### config.mk
export PLATFORM = ihp-sg13g2
export DESIGN_NAME = hansen_dmem_bridge
export DESIGN_NICKNAME = d
export VERILOG_FILES = /design/src/rtl/hansen_pkg.sv /design/src/rtl/hansen_store_buffer.sv /design/src/rtl/hansen_dmem_bridge.sv
export SDC_FILE = /design/constraint.sdc
export NUM_CORES = 1
export LEC_CHECK = 0
export BUFFER_PORTS_ARGS = -buffer_cell sg13g2_buf_2
export CAP_MARGIN = 25
export CORE_MARGIN = 20
export CORE_UTILIZATION = 30
export CTS_BUF_LIST = sg13g2_buf_2 sg13g2_buf_4 sg13g2_buf_8
export CTS_CLUSTER_DIAMETER = 80
export CTS_CLUSTER_SIZE = 6
export DETAILED_ROUTE_END_ITERATION = 8
export PLACE_DENSITY = 0.55
export REMOVE_ABC_BUFFERS = 1
export SYNTH_ARGS = -nofsm -noshare
export SYNTH_HDL_FRONTEND = slang
export SYNTH_SLANG_ARGS = --single-unit
### constraint.sdc
create_clock -name clk -period 1.95 [get_ports clk]
set_clock_uncertainty 0.1 [all_clocks]
set_input_delay 0.195 -clock clk [delete_from_list [all_inputs] [get_ports clk]]
set_output_delay 0.195 -clock clk [all_outputs]
set_load 0.01 [all_outputs]
### src/rtl/hansen_pkg.sv
// Shared definitions for the hansen core data side: word width, data-port FSM
// encodings and the byte-to-word address helper.
package hansen_pkg;

  localparam int XLEN = 32;

  typedef enum logic {
    DM_IDLE = 1'b0,
    DM_RD   = 1'b1
  } dm_state_e;

  // Byte address to word index. Callers keep as many low bits as their memory
  // decodes, so the upper address bits alias.
  function automatic logic [XLEN-1:0] word_addr(input logic [XLEN-1:0] byte_addr);
    return byte_addr >> 2;
  endfunction

endpackage

### src/rtl/hansen_store_buffer.sv
// In-order store buffer: circular FIFO of {word address, data} with a parallel
// address compare that returns the youngest matching entry.
module hansen_store_buffer
  import hansen_pkg::*;
#(
  parameter int XLEN  = 32,
  parameter int AW    = 8,
  parameter int DEPTH = 4
) (
  input  logic            clk,
  input  logic            reset_n,
  input  logic            push,
  input  logic [AW-1:0]   push_addr,
  input  logic [XLEN-1:0] push_data,
  input  logic            pop,
  output logic            full,
  output logic            empty,
  output logic [AW-1:0]   head_addr,
  output logic [XLEN-1:0] head_data,
  input  logic [AW-1:0]   lookup_addr,
  output logic            hit,
  output logic [XLEN-1:0] hit_data
);

  localparam int PW = $clog2(DEPTH);
  localparam logic [PW-1:0] PTR_ONE  = PW'(1);
  localparam logic [PW:0]   CNT_ONE  = (PW+1)'(1);
  localparam logic [PW:0]   CNT_FULL = (PW+1)'(DEPTH);

  logic [PW-1:0]    head;
  logic [PW-1:0]    tail;
  logic [PW:0]      count;
  logic [DEPTH-1:0] valid;
  logic [AW-1:0]    addr_q [DEPTH];
  logic [XLEN-1:0]  data_q [DEPTH];
  logic [PW-1:0]    idx;

  assign full      = (count == CNT_FULL);
  assign empty     = (count == '0);
  assign head_addr = addr_q[head];
  assign head_data = data_q[head];

  // NOTE: state registers use <= so every flop samples pre-edge values; blocking
  // assignments here would make head/tail/count depend on statement order.
  always_ff @(posedge clk or negedge reset_n) begin
    if (!reset_n) begin
      head  <= '0;
      tail  <= '0;
      count <= '0;
      valid <= '0;
    end else begin
      if (pop) begin
        valid[head] <= 1'b0;
        head        <= head + PTR_ONE;
      end
      if (push) begin
        valid[tail] <= 1'b1;
        tail        <= tail + PTR_ONE;
      end
      case ({push, pop})
        2'b10:   count <= count + CNT_ONE;
        2'b01:   count <= count - CNT_ONE;
        default: count <= count;
      endcase
    end
  end

  // NOTE: the payload array has no reset; liveness comes only from valid, so a
  // reset discards buffered stores without clearing (or writing) the storage.
  always_ff @(posedge clk) begin
    if (push) begin
      addr_q[tail] <= push_addr;
      data_q[tail] <= push_data;
    end
  end

  // Walk oldest to youngest so the last match seen is the youngest store.
  // NOTE: every output of a combinational block gets a default first; a path
  // that leaves one unassigned would infer a latch.
  always_comb begin
    hit      = 1'b0;
    hit_data = '0;
    idx      = head;
    for (int i = 0; i < DEPTH; i++) begin
      idx = head + PW'(i);
      if (valid[idx] && (addr_q[idx] == lookup_addr)) begin
        hit      = 1'b1;
        hit_data = data_q[idx];
      end
    end
  end

endmodule

### src/rtl/hansen_dmem_bridge.sv
// Core data port to single-port synchronous SRAM bridge: posted stores through
// a store buffer, same-cycle forwarding on buffer hits, one-stall load misses.
module hansen_dmem_bridge
  import hansen_pkg::*;
#(
  parameter int XLEN  = hansen_pkg::XLEN,
  parameter int AW    = 8,
  parameter int DEPTH = 4
) (
  input  logic            clk,
  input  logic            reset_n,
  input  logic [XLEN-1:0] dmem_addr,
  input  logic [XLEN-1:0] dmem_wdata,
  input  logic            dmem_we,
  input  logic            dmem_re,
  output logic [XLEN-1:0] dmem_rdata,
  output logic            dmem_stall,
  output logic            sram_en,
  output logic            sram_we,
  output logic [AW-1:0]   sram_addr,
  output logic [XLEN-1:0] sram_wdata,
  input  logic [XLEN-1:0] sram_rdata,
  output logic            buf_empty
);

  dm_state_e       state;
  dm_state_e       state_nxt;
  logic [AW-1:0]   req_word;
  logic            load_req;
  logic            sb_push;
  logic            sb_pop;
  logic            sb_full;
  logic            sb_empty;
  logic            sb_hit;
  logic [AW-1:0]   sb_head_addr;
  logic [XLEN-1:0] sb_head_data;
  logic [XLEN-1:0] sb_hit_data;
  logic            stall_c;
  logic [XLEN-1:0] rdata_c;
  logic            en_c;
  logic            we_c;
  logic [AW-1:0]   addr_c;
  logic [XLEN-1:0] wdata_c;

  assign req_word = AW'(word_addr(dmem_addr));
  // A simultaneous store request wins; the load is dropped.
  assign load_req = dmem_re && !dmem_we;

  hansen_store_buffer #(
    .XLEN  (XLEN),
    .AW    (AW),
    .DEPTH (DEPTH)
  ) u_store_buffer (
    .clk         (clk),
    .reset_n     (reset_n),
    .push        (sb_push),
    .push_addr   (req_word),
    .push_data   (dmem_wdata),
    .pop         (sb_pop),
    .full        (sb_full),
    .empty       (sb_empty),
    .head_addr   (sb_head_addr),
    .head_data   (sb_head_data),
    .lookup_addr (req_word),
    .hit         (sb_hit),
    .hit_data    (sb_hit_data)
  );

  always_ff @(posedge clk or negedge reset_n) begin
    if (!reset_n) state <= DM_IDLE;
    else          state <= state_nxt;
  end

  // SRAM port priority: load miss, then the head drain (which also serves a
  // stalled store on a full buffer), and only when no store is pushed.
  always_comb begin
    state_nxt = DM_IDLE;
    sb_push   = 1'b0;
    sb_pop    = 1'b0;
    stall_c   = 1'b0;
    rdata_c   = '0;
    en_c      = 1'b0;
    we_c      = 1'b0;
    addr_c    = '0;
    wdata_c   = '0;

    if (dmem_we) begin
      if (!sb_full) sb_push = 1'b1;
      else          stall_c = 1'b1;
    end else if (load_req) begin
      if (state == DM_RD) begin
        rdata_c = sram_rdata;
      end else if (sb_hit) begin
        rdata_c = sb_hit_data;
      end else begin
        stall_c   = 1'b1;
        en_c      = 1'b1;
        addr_c    = req_word;
        state_nxt = DM_RD;
      end
    end

    // Draining during DM_RD is safe: the pending load missed, so no buffered
    // entry shares its address.
    if (!sb_push && !en_c && !sb_empty) begin
      sb_pop  = 1'b1;
      en_c    = 1'b1;
      we_c    = 1'b1;
      addr_c  = sb_head_addr;
      wdata_c = sb_head_data;
    end
  end

  // Combinational outputs are forced idle while reset is held so a request
  // arriving during reset neither stalls the core nor touches the SRAM.
  assign dmem_stall = reset_n && stall_c;
  assign dmem_rdata = reset_n ? rdata_c : '0;
  assign sram_en    = reset_n && en_c;
  assign sram_we    = reset_n && we_c;
  assign sram_addr  = reset_n ? addr_c : '0;
  assign sram_wdata = reset_n ? wdata_c : '0;
  assign buf_empty  = sb_empty && (state == DM_IDLE);

endmodule

# After elaboration in Yosys (flattened, before gate mapping)

Memories as Yosys holds them, arrays and structs flattened.
Cells that the tools add are included.
Widths: inputs -> output; s select.

Register bits after elaboration: 12
Bits in writable memories: 160
Bits of input ports: 100
Output and inout bits: 76
Logic and storage cells: 98
Memories: 2

$add $sub $neg: 6
$lt $le $gt $ge: 7
Equal/unequal tests: 7
Multiplexer cells: 48
Bitwise operators: 4
Reduce and logical (&&, ||, !) cells: 19

Memory list:

| name                  | depth | width | read ports | clocked after Yosys merged registers in | write ports | line                      | text |
|---|---|---|---|---|---|---|---|
| u_store_buffer.data_q | 4     | 32    | 4          | 0                                       | 1           | hansen_store_buffer.sv:35 | `logic [XLEN-1:0] data_q [DEPTH];` |
| u_store_buffer.addr_q | 4     | 8     | 4          | 0                                       | 1           | hansen_store_buffer.sv:34 | `logic [AW-1:0] addr_q [DEPTH];` |

Operator list:

| operator            | count |
|---|---|
| $mux 32             | 11 |
| $mux 8              | 6 |
| $eq 8x8->1          | 4 |
| $mux 1              | 22 |
| $lt 2x3->1 const B  | 5 |
| $logic_and 1x1->1   | 13 |
| $bmux 1 s2          | 4 |
| $mux 4              | 2 |
| $pmux 3 s2          | 1 |
| $add 2x1->2 const B | 2 |
| $add 2x2->2 const B | 2 |
| $and 4x4->4         | 1 |
| $demux 1 s2         | 2 |
| $ge 2x1->1 const B  | 2 |
| $logic_not 1->1     | 4 |
| $not 4->4           | 1 |
| $or 4x4->4          | 1 |
| $add 3x1->3 const B | 1 |
| $eq 3x3->1 const B  | 1 |
| $logic_not 3->1     | 1 |
| $sub 3x1->3 const B | 1 |
| $eq 2x1->1 const B  | 1 |
| $eq 2x2->1 const B  | 1 |
| $reduce_bool 2->1   | 1 |
| $not 1->1           | 1 |

# Longest topological paths before layout

Gate-level depths: netlist of the first run.

Depth after elaboration: 18
Depth in mapped cells: 14
Depth with buffers taken out: 8

# By module

A second synthesis of the first run with hierarchy kept.

Cell total of the unflattened synthesis: 1359
Area, all modules: 22781.8 µm²

Modules (own cells, without submodules):

| module              | instances | cells an instance | area each (µm²) | seq. area each (µm²) |
|---|---|---|---|---|
| hansen_store_buffer | 1         | 1214              | 21288.0         | 8377.1 |
| hansen_dmem_bridge  | 1         | 145               | 1493.8          | 49.0 |

# Worst setup path after synthesis of the first run

OpenSTA, ideal clock, no wires.

Path type: reg-to-output
Start point: register u_store_buffer.head[1]
End point: output dmem_rdata[26]
Arrival: 1.612 ns
Data required time: 1.655 ns
Slack: 0.043 ns
Stages on the path, launching flop included: 14
Path buffers: 5
Cells stage by stage: dfrbpq_1 buf_16 buf_16 mux2_1 xnor2_1 or3_1 a21oi_2 and4_1 buf_2 buf_8 buf_8 mux2_1 nor2_1 a21o_1

Cells in the longest elaborated chain, start to end: 12
Elaborated cells between the ends (all ways): 34
Those cells by class: add/sub (3); eq/ne (4); mux (21); reduce/logical (4); memory (2)

RTL lines:

| element                                                | line                      | text |
|---|---|---|
| start: declaration                                     | hansen_store_buffer.sv:30 | `logic [PW-1:0] head;` |
| start signal: assignment                               | hansen_store_buffer.sv:54 | `head <= head + PTR_ONE;` |
| $add 2x1->2 (tied with other cells)                    | hansen_store_buffer.sv:85 | `idx = head + PW'(i);` |
| $mem_v2 4x8 (tied with other cells)                    | n/a                       |  |
| $eq 8x8->1 (tied with other cells)                     | hansen_store_buffer.sv:86 | `if (valid[idx] && (addr_q[idx] == lookup_addr)) begin` |
| $logic_and 1x1->1 (tied with other cells)              | hansen_store_buffer.sv:86 |  |
| $mux 32 / $mux 1 (equally long branches) (3 in series) | hansen_store_buffer.sv:86 |  |
| $mux 32 *                                              | hansen_dmem_bridge.sv:93  | `end else if (sb_hit) begin` |
| $mux 32 *                                              | hansen_dmem_bridge.sv:91  | `if (state == DM_RD) begin` |
| $mux 32 *                                              | hansen_dmem_bridge.sv:90  | `end else if (load_req) begin` |
| $mux 32 *                                              | hansen_dmem_bridge.sv:87  | `if (dmem_we) begin` |
| $mux 32 *                                              | hansen_dmem_bridge.sv:117 | `assign dmem_rdata = reset_n ? rdata_c : '0;` |
| end: declaration                                       | hansen_dmem_bridge.sv:16  | `output logic [XLEN-1:0] dmem_rdata,` |

Every way passes the cells marked *; elsewhere a longest branch is shown, timed or not. The select of a mux whose other input is x is not followed.

# Final worst setup path of the first run

Start point: register u_store_buffer.head[1]
End point: output sram_wdata[1]

Cells in the longest elaborated chain, start to end: 16
Elaborated cells between the ends (all ways): 34
Those cells by class: add/sub (3); eq/ne (4); mux (18); reduce/logical (7); memory (2)

RTL lines:

| element                                            | line                      | text |
|---|---|---|
| $add 2x1->2 (tied with other cells)                | hansen_store_buffer.sv:85 |  |
| $mem_v2 4x8 (tied with other cells)                | n/a                       |  |
| $eq 8x8->1 (tied with other cells)                 | hansen_store_buffer.sv:86 |  |
| $logic_and 1x1->1 / $mux 1 (equally long branches) | hansen_store_buffer.sv:86 |  |
| $mux 1 (3 in series)                               | hansen_store_buffer.sv:86 |  |
| $mux 1                                             | hansen_dmem_bridge.sv:93  |  |
| $mux 1                                             | hansen_dmem_bridge.sv:91  |  |
| $mux 1                                             | hansen_dmem_bridge.sv:90  |  |
| $mux 1                                             | hansen_dmem_bridge.sv:87  |  |
| $logic_not 1->1                                    | hansen_dmem_bridge.sv:105 | `if (!sb_push && !en_c && !sb_empty) begin` |
| $logic_and 1x1->1 (2 in series)                    | hansen_dmem_bridge.sv:105 |  |
| $mux 32 *                                          | hansen_dmem_bridge.sv:105 |  |
| $mux 32 *                                          | hansen_dmem_bridge.sv:121 | `assign sram_wdata = reset_n ? wdata_c : '0;` |
| end: declaration                                   | hansen_dmem_bridge.sv:21  | `output logic [XLEN-1:0] sram_wdata,` |

Marks and branches as above.

==> summary.txt, run 1 <==
Status
  • Status: complete, but fails checks
  • Violated checks: max-fanout violations, negative setup slack

Place
  • IO buf count: 151
  • Worst slack at placement: -0.342 ns
  • DP HPWL: 43.4 mm
  • Placer congestion estimate: 0.518
  • Placed Area: 0.0274 sq mm

Die
  • Row count: 73
  • Die outline height: 320 um
  • Placeable Area: 0.0771 sq mm
  • Die width: 320 um
  • IO Count: 176
  • Starting Density: 0.305
  • Tap cells: 0
  • Die ar.: 0.102 sq mm

Timing
  • Slew HR: 0.855
  • Max-slew violations: 0
  • Worst Hold Slack: 0.0352 ns
  • Fmax: 399 MHz
  • Fin worst setup slack: -0.558 ns
  • Pins over their fanout limit: 1
  • Final setup violation count: 80
  • Fin crit period: 2.51 ns
  • RSZ-0062 raised after global routing: true
  • Period utilization: 1.29
  • Slew @ Worst Pin: 0.362 ns
  • Final hold vios: 0
  • Setup TNS: -39.05 ns

Yosys
  • Netlist cell types: 39
  • Synthesized netlist cell count: 1,402
  • Primary FF master, synth: dfrbpq_1
  • #FFs+latches synth: 172
  • Top post-synthesis cells by area: dfrbpq_1 (36%), mux2_1 (24%), o21ai_1 (4.2%)
  • Synth Warn #: 1
  • Cell taking the most area after synthesis: dfrbpq_1
  • Share of the synthesized area in the top cell type: 0.358
  • Post-Syn Area: 0.0235 sq mm
  • Avg Inst Size Synth: 16.8 sq um
  • Sequential area share after synthesis: 0.358

Global routing
  • First-pass GRT wire length: 82.9 mm
  • Antenna violations before repair: 0
  • Aggregate global-route resource usage: 0.0688
  • GRT overflow: 0
  • Largest net degree at the start of global routing: 17
  • Vias in the first global route: 12.2k

Power and ir drop
  • Internal cell power: 14.9 mW
  • Clock power share: 0.135
  • Part of the power in combinational logic: 0.496
  • Power per Cell Area: 735 mW/mm^2
  • P_sw: 7.02 mW
  • Tot Pwr: 21.9 mW
  • Leak: 3140 nW
  • Maximum VDD drop: 13,600 uV
  • Flop pwr share: 0.369
  • Sw Ratio: 0.320

Clock tree
  • Total CTS buffers: 49
  • Num Clock Sinks: 172
  • CTS Buffer Depth: 3
  • Clk Latency, worst-skew pair: 0.31 ns
  • Root Driver: buf_8
  • CTS clk-pin slew, worst paths: 0.03 ns
  • # H-tree levels: 5
  • CTS tree: built

Routing
  • Routed via count: 11.3k
  • First-pass detailed-route iteration total: 5
  • DR vias/cell: 5.68
  • Detailed Route WL: 54.1 mm
  • Antenna Nets Post-Route: 0
  • Routed len/inst: 27.1 um
  • DRT iter0 DRCs: 376
  • # DRC: 0

Final layout
  • Final net count: 2,086
  • Share of cells above drive strength 1: 0.176
  • Sequential Area: 0.00843 sq mm
  • Layout area overhead: 26.8%
  • Multi-input gate area: 0.0134 sq mm
  • Fin area: 0.0298 sq mm
  • ANT cells: 0
  • Filler cells: 4,892

Worst setup path
  • Critical-path maximum fanout: 7
  • CP Class: reg2out
  • Type of origin of the critical path: register
  • CP required: 1.65 ns
  • Arr. time, crit path: 2.21 ns
  • CP Capture Type: primary output

Min path
  • Worst hold-check path type: in2async

Run
  • Maxcap violations: 0
[logic make-up (layout without fill, tap and decap cells)]
kind of cell | Yosys count | after routing | share of synthesized area
and+or+nand+nor | 429 | 429 | 0.163
muxes | 331 | 331 | 0.267
AOI/OAI and AO/OA | 264 | 264 | 0.111
DFF | 172 | 172 | 0.358
buffers and inverters | 163 | 598 | 0.0742
xor gates and xnor gates | 42 | 42 | 0.0259
other | 1 | 160 | 0.000309
[critical path, stage by stage, from the launching register on]
cell,delay (ns)
dfrbpq_2,0.20
buf_8,0.10
buf_8,0.07
mux2_1,0.15
xor2_1,0.11
a221oi_1,0.20
buf_1,0.12
nand2_1,0.05
or4_1,0.18
buf_1,0.08
nand4_1,0.07
nand2b_2,0.14
buf_8,0.14
buf_8,0.08
nor3_2,0.11
buf_2,0.12
[flip-flops by register name, summed over array words and instances (netlist names)]
register and cells:
u_store_buffer.data_q 128, u_store_buffer.addr_q 32, u_store_buffer.valid 4, u_store_buffer.count 3, u_store_buffer.head 2, u_store_buffer.tail 2, state 1
[area by class of cell]
cell class | instances | area share
multi-input combinational | 1066 | 0.450
clock buffer | 49 | 0.0388
timing repair buffer | 521 | 0.184
sequential | 172 | 0.283
clock inverter | 12 | 0.00219
inverter | 16 | 0.00304
tie | 160 | 0.0390
[power by group through the flow]
stage / clock network, mW / registers [mW] / logic [mW]
6_report: 2.95 / 8.09 / 10.9
4_1_cts: 3.01 / 8.11 / 10.8
2_1_floorplan: 0 / 8.24 / 7.00
5_1_grt: 3.16 / 8.28 / 11.9
3_5_place_dp: 0 / 8.14 / 10.4
3_3_place_gp: 0 / 8.08 / 10.3
[layout by cell type (no fill, tap or decap), drive strengths merged]
| cell | instances |
|---|---|
| mux2 | 318 |
| buf | 539 |
| mux4 | 13 |
| nand3b | 3 |
| inv | 28 |
| nor2b | 70 |
| nand2 | 84 |
| a221oi | 4 |
| nand4 | 8 |
| or2 | 7 |
| nor2 | 109 |
| or3 | 2 |
| and4 | 2 |
| dfrbpq | 172 |
| a21oi | 78 |
| nand2b | 9 |
| or4 | 1 |
| xnor2 | 36 |
| a22oi | 41 |
| o21ai | 109 |
| dlygate4sd3 | 31 |
| nor4 | 2 |
| and3 | 5 |
| and2 | 71 |
| a21o | 32 |
| nand3 | 13 |
| nor3 | 43 |
| xor2 | 6 |
| tiehi | 160 |
[routing by layer]
layer | GRT usage | vias to the layer above | wire length, um
Metal2 | 0.157 | 5137 | 27500
Metal1 | - | 6065 | -
Metal4 | 0.000792 | 0 | 731
Metal3 | 0.121 | 137 | 25800
Metal5 | 0 | - | 0
[per-stage QoR]
stage / instances / utilization
2_1_floorplan: 1414 / -
3_3_place_gp: 1878 / 0.355
3_5_place_dp: 1878 / 0.355
4_1_cts: 1985 / 0.384
5_1_grt: 1996 / 0.387
6_report: 1996 / 0.387
[Yosys cell counts, types with 14 or more instances]
master and instances:
a21o_1 32, a21oi_1 77, nor3_1 14, inv_1 14
buf_8 23, mux2_1 315, o21ai_1 109, dfrbpq_1 172
a22oi_1 41, nor3_2 29, buf_2 37, buf_1 80
nand2_1 84, xnor2_1 36, nor2_1 109, nor2b_1 69
and2_1 71
[final timing paths]
| check | to | depth (start not counted) | startpoint | slack, ns |
|---|---|---|---|---|
| max | sram_wdata[1] | 15 | u_store_buffer.head[1] | -0.56 |
| min | u_store_buffer.head[0] | 1 | reset_n | 0.04 |
| max reg2reg | u_store_buffer.count[1] | 17 | u_store_buffer.head[1] | -0.16 |
| min reg2reg | u_store_buffer.addr_q[2][3] | 2 | u_store_buffer.addr_q[2][3] | 0.20 |
| max in group asynchronous | u_store_buffer.head[1] | 2 | reset_n | 1.49 |
| min in group clk | u_store_buffer.data_q[3][18] | 2 | dmem_wdata[18] | 0.04 |
[timing repair]
action | CTS | global route
endpoints found under the setup margin | 80 | 104
pin swaps | 18 | 42
endpoints found under the hold margin | 117 | 0
setup buffers | 17 | 12
resized for setup | 50 | 18
hold buffers | 31 | 0
(Power assumes the default switching activity.)
==> inputs of run 2 (changes only) <==
Settings changed: ABC_AREA set to 1, SYNTH_HIERARCHICAL set to 1.
==> run 2 against run 1 <==
  * The run still ends with max-fanout violations, negative setup slack unresolved
  * Fmax down 2.0%
  * Sequential share of layout area down 3.1 points
  * Sequential power down 4.8%
  * Largest cell class unchanged
  * Area after synthesis up 11%
  * Core utilization up 0.39 points
  * Register-to-register slack worse by 0.06 ns
  * Critical path type unchanged
  * Global-route usage up 0.57 points
  * First-iteration DRC count up 92%
  * Non-clock buffer count up 149
  * Largest power group unchanged
==> summary.txt, run 2 <==
Status
  • Status: complete, but fails checks (unchanged)
  • Violated checks: max-fanout violations, negative setup slack (unchanged)

Worst setup path
  • CP Capture Type: primary output (unchanged)
  • R2R Setup Slk: -0.22 ns (was -0.16 ns)
  • Critical-path maximum fanout: 7 (unchanged)
  • Arr. time, crit path: 2.26 ns (was 2.21 ns)
  • CP required: 1.65 ns (about the same)
  • R2r worst-path depth: 24 (was 17)
  • Reg2reg end: u_store_buffer/count[2] (was u_store_buffer.count[1])
  • R2r startpoint: u_store_buffer/head[0] (was u_store_buffer.head[1])
  • CP Class: reg2out (unchanged)
  • Type of origin of the critical path: register (unchanged)

Yosys
  • Primary FF master, synth: dfrbpq_1 (unchanged)
  • Most common library cells after synthesis: nand2_1 (603), o21ai_1 (371), dfrbpq_1 (172) (was mux2_1 (315), dfrbpq_1 (172), nor2_1 (109), o21ai_1 (109), nand2_1 (84))
  • Top post-synthesis cells by area: dfrbpq_1 (32%), nand2_1 (17%), o21ai_1 (13%) (was dfrbpq_1 (36%), mux2_1 (24%), o21ai_1 (4.2%))
  • Avg Inst Size Synth: 12.2 sq um (was 16.8 sq um)
  • Share of the synthesized area in the top cell type: 0.322 (was 0.358)
  • Synth Warn #: 4 (was 1)
  • Top-count cell post-synth: nand2_1 (was mux2_1)
  • #FFs+latches synth: 172 (unchanged)
  • Post-Syn Area: 0.0261 sq mm (was 0.0235 sq mm)
  • Synthesized netlist cell count: 2,150 (was 1,402)
  • Netlist cell types: 30 (was 39)
  • Cell taking the most area after synthesis: dfrbpq_1 (unchanged)
  • Sequential area share after synthesis: 0.322 (was 0.358)

Timing
  • Pins over their fanout limit: 1 (unchanged)
  • Fin worst setup slack: -0.610 ns (was -0.558 ns)
  • Slew HR: 0.857 (was 0.855)
  • Worst Hold Slack: 0.0303 ns (was 0.0352 ns)
  • Max-slew violations: 0 (unchanged)
  • Fin crit period: 2.56 ns (was 2.51 ns)
  • RSZ-0062 raised after global routing: true (unchanged)
  • Final hold vios: 0 (unchanged)
  • Setup TNS: -42.60 ns (was -39.05 ns)
  • Period utilization: 1.31 (was 1.29)
  • Fmax: 391 MHz (was 399 MHz)
  • Final setup violation count: 84 (was 80)
  • Slew @ Worst Pin: 0.358 ns (was 0.362 ns)

Routing
  • Highest Signal Layer: Metal4 (unchanged)
  • WL Metal4: 1.86 mm (was 731 um)
  • # DRC: 0 (unchanged)
  • DR vias/cell: 5.41 (was 5.68)
  • Routed via count: 15.5k (was 11.3k)
  • Routed len/inst: 22.9 um (was 27.1 um)
  • DRT Metal2 WL: 35.3 mm (was 27.5 mm)
  • DRT iter0 DRCs: 723 (was 376)
  • First-pass detailed-route iteration total: 5 (unchanged)
  • Detailed Route WL: 65.8 mm (was 54.1 mm)
  • Metal3 Routed Length: 28.6 mm (was 25.8 mm)
  • Antenna Nets Post-Route: 0 (unchanged)

Global routing
  • Aggregate global-route resource usage: 0.0745 (was 0.0688)
  • GRT overflow: 0 (unchanged)
  • Vias in the first global route: 15.1k (was 12.2k)
  • Antenna violations before repair: 0 (unchanged)
  • First-pass GRT wire length: 99.6 mm (was 82.9 mm)
  • Largest net degree at the start of global routing: 17 (unchanged)

Place
  • DP HPWL: 53.2 mm (was 43.4 mm)
  • Inst Count DP: 2,752 (was 1,878)
  • Worst slack at placement: -0.431 ns (was -0.342 ns)
  • IO buf count: 151 (unchanged)
  • Placed Area: 0.0306 sq mm (was 0.0274 sq mm)
  • Placer congestion estimate: 0.515 (was 0.518)

Die
  • Die ar.: 0.112 sq mm (was 0.102 sq mm)
  • Placeable Area: 0.0858 sq mm (was 0.0771 sq mm)
  • Row count: 77 (was 73)
  • Die outline height: 335 um (was 320 um)
  • Die width: 335 um (was 320 um)
  • Tap cells: 0 (unchanged)
  • IO Count: 176 (unchanged)
  • Starting Density: 0.305 (about the same)

Min path
  • Hold_sp: dmem_wdata[16]
  • Worst hold-check path type: in2reg (was in2async)
  • Hold Path Cell Cnt: 3
  • Hold worst-path end: u_store_buffer/data_q[2][16]

Clock tree
  • Num Clock Sinks: 172 (unchanged)
  • Total CTS buffers: 49 (unchanged)
  • Clk Latency, worst-skew pair: 0.32 ns (was 0.31 ns)
  • CTS Buffer Depth: 3 (unchanged)
  • # H-tree levels: 5 (unchanged)
  • CTS tree: built (unchanged)
  • CTS clk-pin slew, worst paths: 0.03 ns (about the same)
  • Root Driver: buf_8 (unchanged)

Final layout
  • Layout area overhead: 28.1% (was 26.8%)
  • Fin area: 0.0335 sq mm (was 0.0298 sq mm)
  • Max reg flops: 128 (unchanged)
  • Most common cell after layout, fill and taps aside: nand2_1 (was mux2_1)
  • Most frequent cells in the layout: nand2_1 (579), o21ai_1 (371), buf_1 (346) (was mux2_1 (315), buf_1 (242), buf_2 (189))
  • Biggest register: u_store_buffer/data_q (was u_store_buffer.data_q)
  • Fin cells: 2,866 (was 1,996)
  • Final net count: 2,956 (was 2,086)
  • Biggest regs: u_store_buffer/data_q (128), u_store_buffer/addr_q (32), u_store_buffer/valid (4) (was u_store_buffer.data_q (128), u_store_buffer.addr_q (32), u_store_buffer.valid (4))
  • Share of cells above drive strength 1: 0.213 (was 0.176)
  • Fin util: 0.390 (was 0.387)
  • Filler cells: 5,695 (was 4,892)
  • ANT cells: 0 (unchanged)

Power and ir drop
  • Maximum VDD drop: 42,600 uV (was 13,600 uV)
  • Power per Cell Area: 713 mW/mm^2 (was 735 mW/mm^2)
  • Tot Pwr: 23.9 mW (was 21.9 mW)
  • Leak: 3440 nW (was 3140 nW)

Run
  • Maxcap violations: 0 (unchanged)
## run 2: cells by family after synthesis
logic type,after synthesis,synth area share
AOI/OAI and AO/OA,410,0.145
buffers and inverters,346,0.130
xor gates and xnor gates,23,0.0128
and+or+nand+nor,1198,0.390
DFF,172,0.322
other,1,0.000278
## run 2: final cells by class
type                    instances  area [sq um]  share of cell area
clock buffers                  49          1160              0.0345
clock inverters                12          65.3             0.00195
inverters                     172           987              0.0295
multi-input cells            1631         14500               0.433
flip-flops and latches        172          8430               0.252
tie cells                     160          1160              0.0347
repair buffers                670          7190               0.215
## run 2: per-layer routing
metal | GRT usage | vias up
Metal1 | - | 8231
Metal3 | 0.120 | 347
Metal5 | 0 | -
Metal2 | 0.184 | 6914
Metal4 | 0.000341 | 0
## run 2: power breakdown
part | switching, mW | internal [mW] | total [mW]
sequential | 0.682 | 7.02 | 7.70
clock | 1.15 | 1.86 | 3.01
combinational | 7.34 | 5.83 | 13.2
## run 2: worst max-delay path by stage
| stage | from | endpoint | cells after the start |
|---|---|---|---|
| after floorplan | u_store_buffer/head[0] | sram_wdata[0] | 15 |
| after global placement | u_store_buffer/head[0] | sram_wdata[0] | 19 |
| after detailed placement | u_store_buffer/head[1] | sram_wdata[0] | 19 |
| after CTS | u_store_buffer/head[0] | sram_wdata[2] | 21 |
| after global routing | u_store_buffer/head[0] | dmem_rdata[12] | 22 |
| final | u_store_buffer/head[0] | dmem_rdata[6] | 22 |
## run 2: timing repair
item                       in CTS  in global routing
setup buffers                  14                 35
setup endpoints to repair      84                 84
pin swaps                      14                 71
hold endpoints to repair       40                  2
gates resized for setup       103                 69
hold buffers                   14                  3
## run 2: critical path, cell delays in order, from the launching register on
cell	delay [ns]
dfrbpq_2	0.21
buf_16	0.10
inv_16	0.03
buf_16	0.06
buf_1	0.07
buf_1	0.07
nand2_2	0.05
nand3_1	0.05
nand2_2	0.08
xnor2_1	0.13
nor2_2	0.09
buf_1	0.09
nand2_2	0.11
buf_8	0.13
buf_4	0.08
nor3_2	0.08
nor2_2	0.05
nor2_2	0.06
nor2b_2	0.04
nor2b_2	0.11
a22oi_1	0.08
nor2_1	0.07
buf_2	0.10
